===== src/rtl/rr_arbiter8.sv =====
// rr_arbiter8: 8-way round-robin arbiter with a hold limit.
// The priority start point rotates past each owner on release.
module rr_arbiter8 #(
    parameter int MAX_HOLD = 16
) (
    input  logic       clk,
    input  logic       rst,
    input  logic       enable,
    input  logic [7:0] req,
    input  logic       done,
    output logic [7:0] grant,
    output logic [2:0] gnt_id,
    output logic       valid,
    output logic       timeout
);

    localparam int HW = (MAX_HOLD > 2) ? $clog2(MAX_HOLD) : 1;

    typedef enum logic {
        S_IDLE,
        S_GRANT
    } state_t;

    state_t        r_state;
    logic [2:0]    r_ptr;
    logic [HW-1:0] r_hcnt;
    logic [2:0]    r_owner;
    logic [7:0]    r_grant;
    logic          r_valid;
    logic          r_timeout;

    logic [2:0]    w_pick;
    logic          w_any;
    logic          w_limit;
    logic          w_drop;
    logic          w_release;

    // First set request searching upward from the pointer, wrapping 7 to 0
    always_comb begin
        logic [2:0] idx;
        w_pick = 3'd0;
        w_any  = 1'b0;
        idx    = 3'd0;
        for (int k = 7; k >= 0; k--) begin
            idx = r_ptr + 3'(k);
            if (req[idx]) begin
                w_pick = idx;
                w_any  = 1'b1;
            end
        end
    end

    // Release causes for the current owner
    always_comb begin
        w_limit   = (r_hcnt == HW'(MAX_HOLD - 1));
        w_drop    = ~req[r_owner];
        w_release = done | w_drop | ~enable | w_limit;
    end

    // Arbiter FSM with registered outputs
    always_ff @(posedge clk) begin
        if (rst) begin
            r_state   <= S_IDLE;
            r_ptr     <= 3'd0;
            r_hcnt    <= '0;
            r_owner   <= 3'd0;
            r_grant   <= 8'h00;
            r_valid   <= 1'b0;
            r_timeout <= 1'b0;
        end else begin
            r_timeout <= 1'b0;
            unique case (r_state)
                S_IDLE: begin
                    if (enable && w_any) begin
                        r_owner <= w_pick;
                        r_grant <= 8'h01 << w_pick;
                        r_valid <= 1'b1;
                        r_hcnt  <= '0;
                        r_state <= S_GRANT;
                    end
                end
                S_GRANT: begin
                    if (w_release) begin
                        r_state   <= S_IDLE;
                        r_grant   <= 8'h00;
                        r_valid   <= 1'b0;
                        r_ptr     <= r_owner + 3'd1;
                        r_timeout <= w_limit & ~done & ~w_drop & enable;
                    end else begin
                        r_hcnt <= r_hcnt + 1'b1;
                    end
                end
                default: r_state <= S_IDLE;
            endcase
        end
    end

    assign grant   = r_grant;
    assign gnt_id  = r_owner;
    assign valid   = r_valid;
    assign timeout = r_timeout;

endmodule


===== config.mk =====
export PLATFORM = ihp-sg13g2
export DESIGN_NAME = rr_arbiter8
export DESIGN_NICKNAME = d
export VERILOG_FILES = /design/src/rtl/rr_arbiter8.sv
export SDC_FILE = /design/constraint.sdc
export NUM_CORES = 1
export LEC_CHECK = 0
export ABC_AREA = 0
export BUFFER_PORTS_ARGS = -buffer_cell sg13g2_buf_2
export CAP_MARGIN = 0
export CORE_MARGIN = 24
export CORE_UTILIZATION = 63
export DETAILED_ROUTE_END_ITERATION = 8
export GPL_TIMING_DRIVEN = 0
export PLACE_DENSITY_LB_ADDON = 0.05
export REMOVE_ABC_BUFFERS = 1
export SLEW_MARGIN = 20
export SYNTH_ARGS = -nofsm -noshare
export SYNTH_HDL_FRONTEND = slang
export SYNTH_SLANG_ARGS = --single-unit

===== constraint.sdc =====
create_clock -name clk -period 3.8 [get_ports clk]
set_input_delay 0.19 -clock clk [delete_from_list [all_inputs] [get_ports clk]]
set_output_delay 0.19 -clock clk [all_outputs]
set_load 0.02 [all_outputs]

==> results.ini, run 1 <==
[yosys]
avgSynthCellArea_sq_um=14.3
ys_seq_area_share_pct=28.0
ys_seq_elements=21
synthFlopType=dfrbpq_1
synth.distinct_cells=34
yosys-top-cells-area=dfrbpq_1 28%, mux2_1 9.4%, mux4_1 8.3%
synth.cell_area_sq_um=3670
synthCells=256
yosysTopAreaCell=dfrbpq_1
yosysWarnings=1
yosysTopAreaCellShare_pct=28.0

[clocking]
cts_setup_buffers=0
post_cts_resized=0
clockRootBuffer=buf_4
hold_buffers=0
cts_tree=done
cts_buffers=5
clock_latency_ns=0.19
ctsHtreeMaxLevel=2
clkSinkCount=21
path_clk_slew_ns=0.05
ctsLongestPathBuffers=2

[sta]
drv_slew=0
rsz0062_at_grt=false
min_period_ns=2.23
finalSetupTns_ns=0
tightest_slew_ns=0.291
fmax_mhz=448
drv_fanout=0
fin_crit_sh_pct=58.8
layout_setup_ws_ns=1.57
whs_ns=0.141
hold_viol=0
finalSetupViolCount=0
finalClockSkew_ns=0.00891
slew_headroom_pct=88.4

[detailed_routing]
vias_per_cell=6.43
num_vias=2037
wl_mm=7.97
wl_metal2_mm=3.85
wl_metal4_microns=341
ant_nets=0
dr.pass1.iters=4
wl_metal3_mm=3.75
drtIter0Drc=139
wire_per_inst_microns=25.2
route.detailed.drc=0

[floorplanning]
ios=25
coreArea_sq_um=5480
rows=19
dieArea_sq_um=15500
dieWidth_microns=124
initial_utilization_pct=67.0
well_tap_count=0
dieHeight_microns=124

[global_routing]
antenna_found_initial=0
grtUsageTotal_pct=7.14
grt_pass1_wl_mm=12.9
grt.overflow.total=0
grt_pass1_vias=2045
grt_max_degree=9

[critical_path]
crit_path_frequent_cell=buf_1
critPathLaunchType=flip-flop
crit_type=flip-flop to flip-flop
r2r_slack_ns=1.57
max_stage_delay_ns=0.32
crit_slowest_cell=mux4_1
cp_max_fo=8
r2r-start=r_ptr[1]
worst-endpoint-arrival_ns=2.31
crit_chain=buf_1 > buf_1 > mux4_1 > or2_1 > or3_1 > nor4_2 > nor2_2 > nor3_2 > and2_1 > a21o_1
rr_worst_depth=10
rr_endpoint=grant[4]
cp.required_ns=3.88
endpoint_kind=flip-flop

[power_and_ir_drop]
peakVddDrop_mv=1.77
p_per_area_nw_per_um2=142
total_power_mw=0.586
p_leak_nw=104

[placed_design]
io_buffers=24
pre_cts_ws_ns=1.59
place.gp.congestion=0.487
hpwl_mm=6.30

[hold_path]
hold_start=rst
hp-class=input port to flip-flop
hold_end=r_hcnt[0]
hold_path_depth=2

[layout]
area_growth_pct=12.1
fin_nets=328
fill_cells=265
final_core_util_pct=75.0
drive_gt1_share_pct=10.7
diodes=0

[outcome]
status=completed

[flow_run]
drv_cap=0

==> per-layer routing <==
metal / GRT usage [%] / share of wire [%]
Metal5: 0 / 0.39
Metal3: 12.0 / 47
Metal2: 17.1 / 48
Metal4: 0 / 4.3
==> where the power goes <==
group / internal, mW / switching, mW
combinational: 0.0735 / 0.0921
sequential: 0.312 / 0.00640
clock: 0.0509 / 0.0504
total: 0.436 / 0.149
==> sequential cells by signal (all words and copies together), names as in the netlist <==
name,count
r_state,1
valid,1
gnt_id,3
grant,8
r_hcnt,4
r_ptr,3
timeout,1
==> layout make-up <==
cell class                      count  area [sq um]  share of cell area (%)
Sequential cell                    21          1030                    25.0
Inverter                           10          54.4                    1.32
Timing Repair Buffer               52           421                    10.2
Clock buffer                        5          72.6                    1.76
Clock inverter                      3          16.3                   0.397
Multi-Input combinational cell    205          2370                    57.6
Tie cell                           21           152                    3.71
==> cells by family after synthesis <==
kind of cell | after synthesis | share of synthesized area (%)
buf+inv | 29 | 7.27
simple gates | 108 | 26.1
other cells | 1 | 0.198
mux | 28 | 18.2
flops | 21 | 28.0
compound gates | 64 | 18.2
xor+xnor | 5 | 1.98
==> stage by stage <==
step | cell area [sq um] | std cells
after global placement | 3820 | 281
after floorplan | 3600 | 257
final | 4110 | 317
after global routing | 4110 | 317
after CTS | 4110 | 317
after detailed placement | 4020 | 309
==> layout by cell type, fill, tap and decap left out, types with 9 or more instances in the layout <==
cell type / synthesis / final
buf_2: 6 / 24
and2_1: 11 / 11
nor3_1: 9 / 9
a21o_1: 10 / 10
or2_1: 9 / 9
nand2_1: 24 / 24
tiehi: 1 / 21
nor2_1: 18 / 18
dfrbpq_1: 21 / 21
inv_1: 10 / 13
buf_1: 8 / 28
a21oi_1: 18 / 18
o21ai_1: 24 / 24
mux2_1: 19 / 19
==> worst max-delay path by stage <==
stage          startpoint       end  slack [ns]  cells after the start
2_1_floorplan    r_ptr[1]  grant[4]        1.81                      8
3_3_place_gp     r_ptr[1]  grant[6]        1.42                      8
3_5_place_dp     r_ptr[1]  grant[6]        1.59                     10
4_1_cts          r_ptr[1]  grant[4]        1.57                     10
5_1_grt          r_ptr[1]  grant[4]        1.39                     10
6_report         r_ptr[1]  grant[4]        1.57                     10
==> cells in the mapped netlist, types with 2 or more instances <==
| cell type | n |
|---|---|
| nand3_1 | 8 |
| xor2_1 | 2 |
| or2_1 | 9 |
| a221oi_1 | 7 |
| buf_2 | 6 |
| nor3_1 | 9 |
| mux4_1 | 8 |
| a22oi_1 | 4 |
| inv_1 | 10 |
| nor2b_1 | 8 |
| xnor2_1 | 3 |
| nand4_1 | 2 |
| buf_8 | 3 |
| nor4_1 | 3 |
| nand2_1 | 24 |
| mux2_1 | 19 |
| buf_1 | 8 |
| buf_4 | 2 |
| nor2_1 | 18 |
| or3_1 | 4 |
| a21oi_1 | 18 |
| and2_1 | 11 |
| nand2b_1 | 7 |
| a21o_1 | 10 |
| dfrbpq_1 | 21 |
| o21ai_1 | 24 |
==> worst max-delay path, delay by kind of cell (launching register included) <==
kind / cells / cell delay [ns]
AND/OR/NAND/NOR: 6 / 1.09
buffers and inverters: 2 / 0.43
multiplexers: 1 / 0.32
AO/OA/AOI/OAI: 1 / 0.07
flip-flops: 1 / 0.21
Note: power is estimated with default switching activity, not from simulation.
==> inputs of run 2 (changes only) <==
Settings changed: CORE_UTILIZATION 63 to 54.
Clock period 3.8 ns to 1.99 ns, I/O delays scaled along.
==> run 2 against run 1 <==
- largest power group unchanged
- largest cell class unchanged
- sequential share of layout area is 0.94 points lower
- cell area increased by 4.5%
- register-to-register slack lost 1.4 ns
- total power is 96% higher
- critical endpoint unchanged
- cell count rose by 2.8%
- first-iteration DRC count increased by 17%
- sequential cell count stayed put
- wire length rose by 0.55%
- combinational power rose by 110%
==> results.ini, run 2 (synthesized netlist as in run 1, its figures left out) <==
[global_routing]
grt.overflow.total=0
antenna_found_initial=0
grt_pass1_wl_mm=12.9
grt_max_degree=9
grtUsageTotal_pct=6.51
grt_pass1_vias=2064

[clocking]
clock_latency_ns=0.19
ctsLongestPathBuffers=2
cts_tree=done
clkSinkCount=21
clockRootBuffer=buf_4
cts_buffers=5
path_clk_slew_ns=0.04
ctsHtreeMaxLevel=2
hold_buffers=0

[detailed_routing]
wl_mm=8.02
ant_nets=0
drtIter0Drc=163
wire_per_inst_microns=24.6
dr.pass1.iters=4
vias_per_cell=6.19
num_vias=2019
route.detailed.drc=0

[sta]
slew_headroom_pct=87.8
drv_slew=0
hold_viol=0
finalClockSkew_ns=0.00467
whs_ns=0.0420
min_period_ns=1.84
fin_crit_sh_pct=92.7
layout_setup_ws_ns=0.146
fmax_mhz=542
tightest_slew_ns=0.307
finalSetupTns_ns=0
drv_fanout=0
finalSetupViolCount=0

[critical_path]
crit_slowest_cell=mux4_1
r2r-start=r_ptr[1]
endpoint_kind=flip-flop
critPathLaunchType=flip-flop
crit_type=flip-flop to flip-flop
max_stage_delay_ns=0.26
crit_chain=buf_8 > buf_4 > mux4_1 > or2_1 > or3_1 > nor4_2 > nor2_2 > nor3_2 > buf_8 > and2_1 > a21o_1
worst-endpoint-arrival_ns=1.92
critPathTopFamily=simple AND/OR/NAND/NOR gates
path_buf_inv=3
crit_path_frequent_cell=buf_8
r2r_slack_ns=0.15
cp_max_fo=8
rr_endpoint=grant[4]
rr_worst_depth=11
cp.required_ns=2.06
worstSetupStartpoint=r_ptr[1]

[placed_design]
place.gp.congestion=0.474
dp_cells=311
hpwl_mm=6.29
pre_cts_ws_ns=-0.401
io_buffers=24

[floorplanning]
initial_utilization_pct=56.3
ios=25
rows=21
coreArea_sq_um=6520
dieWidth_microns=130
dieArea_sq_um=17000
well_tap_count=0
dieHeight_microns=130

[layout]
diodes=0
drive_gt1_share_pct=16.6
area_growth_pct=17.1
fin_nets=337
final_common_cell=buf_2
largest_reg_flops=8
final_core_util_pct=65.9
instances_no_fill=326
layout_common_cells=29 x buf_2, 25 x buf_1, 24 x nand2_1, 24 x o21ai_1, 21 x tiehi

[outcome]
status=completed

[hold_path]
hold_path_depth=2
hold_end=r_hcnt[0]
hold_start=rst
hp-class=input port to flip-flop

[flow_run]
drv_cap=0

[power_and_ir_drop]
peakVddDrop_mv=3.05
p_leak_nw=155
p_per_area_nw_per_um2=267

==> run 2: cell types whose count changed in the layout (fill, tap and decap cells not counted), moves of 3 or more <==
cell,previous run,this run
buf_2,24,29
buf_8,0,4
buf_1,28,25
dfrbpq_1,21,18
buf_4,5,8
dfrbpq_2,0,3
==> run 2: layout make-up <==
type / instances / area, sq um
clock inverters: 3 / 16.3
repair buffers: 61 / 582
clock buffers: 5 / 72.6
flip-flops and latches: 21 / 1030
multi-input cells: 205 / 2380
inverters: 10 / 56.2
fillers: 360 / 2220
tie cells: 21 / 152
==> run 2: routing by layer <==
metal	routed length [microns]	share of wire (%)	track usage (%)	vias up
Metal5	0	0	0	-
Metal2	3990	50	15.8	897
Metal1	-	-	-	1052
Metal3	3650	46	10.8	70
Metal4	374	4.7	0	0
==> run 2: how the worst max path moves through the flow <==
stage,endpoint,slack [ns],depth (start not counted)
final,grant[4],0.15,11
after global routing,grant[7],-0.01,11
after CTS,grant[6],0.02,11
after detailed placement,grant[4],-0.40,11
after global placement,grant[5],-0.42,8
after floorplan,grant[4],0.0002,8
==> run 2: timing repair <==
| item | in CTS | in global routing |
|---|---|---|
| pin swaps | 6 | 8 |
| resized for setup | 15 | 12 |
| endpoints found under the setup margin | 17 | 13 |
| setup buffers | 7 | 4 |
==> run 2: power by group <==
group / total (mW) / internal [mW] / switching, mW
registers: 0.614 / 0.597 / 0.0165
logic: 0.341 / 0.164 / 0.177
clock network: 0.191 / 0.0970 / 0.0936
total: 1.15 / 0.858 / 0.287
==> run 2: through the flow <==
step	power, mW	instance area (sq um)
after floorplan	0.834	3600
after global placement	0.911	3820
after CTS	1.14	4230
after detailed placement	0.926	4040
final	1.15	4300
after global routing	1.21	4300
==> inputs of run 3 (changes only) <==
Settings changed: CORE_ASPECT_RATIO set to 0.75.
==> run 3 against run 2 <==
- setup slack got worse by 0.035 ns
- cell count fell by 0.92%
- wire length fell by 0.65%
- first-iteration DRC count rose by 25%
- die area rose by 0.48%
- sequential power barely moved
- global-route usage rose by 0.089 points
- register-to-register slack got worse by 0.04 ns
==> results.ini, run 3 (synthesized netlist as in run 1, its figures left out) <==
[power_and_ir_drop]
clkPwrFrac_pct=17.2
power_frac_seq_pct=53.1
p_leak_nw=156
p_per_area_nw_per_um2=269
internal-power_mw=0.857
p_sw_share_pct=25.6
p_sw_mw=0.295
peakVddDrop_mv=1.66
power_frac_comb_pct=29.7
total_power_mw=1.15

[sta]
finalClockSkew_ns=0.00229
drv_slew=0
hold_viol=0
fmax_mhz=532
min_period_ns=1.88
slew_headroom_pct=88.0
tightest_slew_ns=0.301
rsz0062_at_grt=false
fin_crit_sh_pct=94.5
drv_fanout=0
finalSetupViolCount=0

[clocking]
cts_buffers=5
clkSinkCount=21
cts_tree=done
ctsLongestPathBuffers=2
path_clk_slew_ns=0.05
clock_latency_ns=0.19
ctsHtreeMaxLevel=2
clockRootBuffer=buf_4

[detailed_routing]
wl_metal2_mm=3.77
vias_per_cell=6.18
dr.pass1.iters=5
ant_nets=0
wire_per_inst_microns=24.7
wl_metal3_mm=4.03
route.detailed.drc=0
wl_metal4_microns=168
drtIter0Drc=203
num_vias=1997
wl_mm=7.97

[floorplanning]
rows=18
dieHeight_microns=119
initial_utilization_pct=56.8
dieWidth_microns=143
well_tap_count=0
coreArea_sq_um=6470
dieArea_sq_um=17100
ios=25

[critical_path]
worstSetupStartpoint=r_ptr[2]
r2r-start=r_ptr[2]
cp.required_ns=2.07
cp_max_fo=8
rr_endpoint=grant[4]
r2r_slack_ns=0.11
crit_end=grant[4]
rr_worst_depth=12
worst-endpoint-arrival_ns=1.96
critPathLaunchType=flip-flop
crit_type=flip-flop to flip-flop
endpoint_kind=flip-flop

[layout]
area_growth_pct=16.6
drive_gt1_share_pct=16.7
layout_common_cells=30 x buf_2, 24 x nand2_1, 24 x o21ai_1
design_area_sq_um=4280
diodes=0
fin_nets=334
fill_cells=342
final_common_cell=buf_2
largest_reg_flops=8

[hold_path]
hold_path_depth=3
hp-class=input port to flip-flop

[placed_design]
dpl_cell_area_sq_um=4030
place.gp.congestion=0.474
hpwl_mm=6.25
io_buffers=24

[global_routing]
grt_pass1_vias=2097
grtUsageTotal_pct=6.60
grt_pass1_wl_mm=13.0
antenna_found_initial=0
grt.overflow.total=0
grt_max_degree=9

[outcome]
status=completed

[flow_run]
drv_cap=0

-- run 3: changes by cell type in the layout (fill, tap and decap cells not counted) --
cell / previous run / this run
nor2_2: 2 / 1
inv_2: 1 / 0
buf_4: 8 / 12
mux2_1: 18 / 19
and2_1: 10 / 11
buf_2: 29 / 30
buf_8: 4 / 3
and2_2: 1 / 0
nor2_1: 17 / 18
buf_1: 25 / 18
mux2_2: 2 / 1
inv_1: 12 / 13
-- run 3: final cells by class --
| cell class | count | area [sq um] | area share [%] |
|---|---|---|---|
| timing repair buffer | 58 | 575 | 13.4 |
| inverter | 10 | 54.4 | 1.27 |
| multi-input combinational | 205 | 2380 | 55.5 |
| tie | 21 | 152 | 3.56 |
| sequential | 21 | 1030 | 24.2 |
| clock buffer | 5 | 72.6 | 1.70 |
| clock inverter | 3 | 16.3 | 0.382 |
-- run 3: timing repair --
item / in CTS / in global routing
setup buffers: 5 / 3
hold buffers: 0 / 0
endpoints found under the setup margin: 15 / 15
gates resized for setup: 15 / 12
endpoints found under the hold margin: 0 / 0
pin swaps: 3 / 6
-- run 3: power groups by stage --
| stage | combinational (mW) | sequential [mW] | clock (mW) |
|---|---|---|---|
| after floorplan | 0.197 | 0.637 | 0 |
| after CTS | 0.324 | 0.608 | 0.200 |
| final | 0.343 | 0.612 | 0.198 |
| after global routing | 0.374 | 0.614 | 0.219 |
| after detailed placement | 0.311 | 0.615 | 0 |
| after global placement | 0.276 | 0.637 | 0 |
-- run 3: layer usage --
metal	vias to the layer above	share of wire [%]	global-route usage (%)
Metal1	1049	-	-
Metal4	0	2.1	0.0543
Metal5	-	0	0
Metal2	911	47	14.3
Metal3	37	51	12.2
-- run 3: worst min-delay path by stage --
stage              from        end  slack [ns]
2_1_floorplan       rst  gnt_id[0]        0.15
3_3_place_gp   grant[1]   grant[1]        0.27
3_5_place_dp   grant[1]   grant[1]        0.28
4_1_cts             rst   r_ptr[2]        0.17
5_1_grt             rst   r_ptr[2]        0.20
6_report            rst   r_ptr[2]        0.18
-- run 3: per-stage QoR --
step	util [%]	setup TNS, ns	hold WS [ns]	instances	worst slack (ns)
4_1_cts	65.1	-0.00487	0.174	322	-0.00487
3_5_place_dp	62.3	-2.26	0.277	310	-0.271
2_1_floorplan	-	0	0.152	257	0.000238
6_report	66.2	0	0.183	323	0.110
5_1_grt	66.2	0	0.201	323	0.00340
3_3_place_gp	59.1	-4.53	0.273	281	-0.432
-- run 3: critical path, cell delays in order (launching register included) --
cell,delay [ns]
dfrbpq_2,0.24
buf_2,0.14
buf_2,0.13
inv_1,0.06
buf_4,0.13
buf_4,0.12
nor2_1,0.04
a22oi_1,0.09
and4_1,0.23
o21ai_1,0.09
a221oi_1,0.20
nor2_1,0.17
a21o_1,0.13
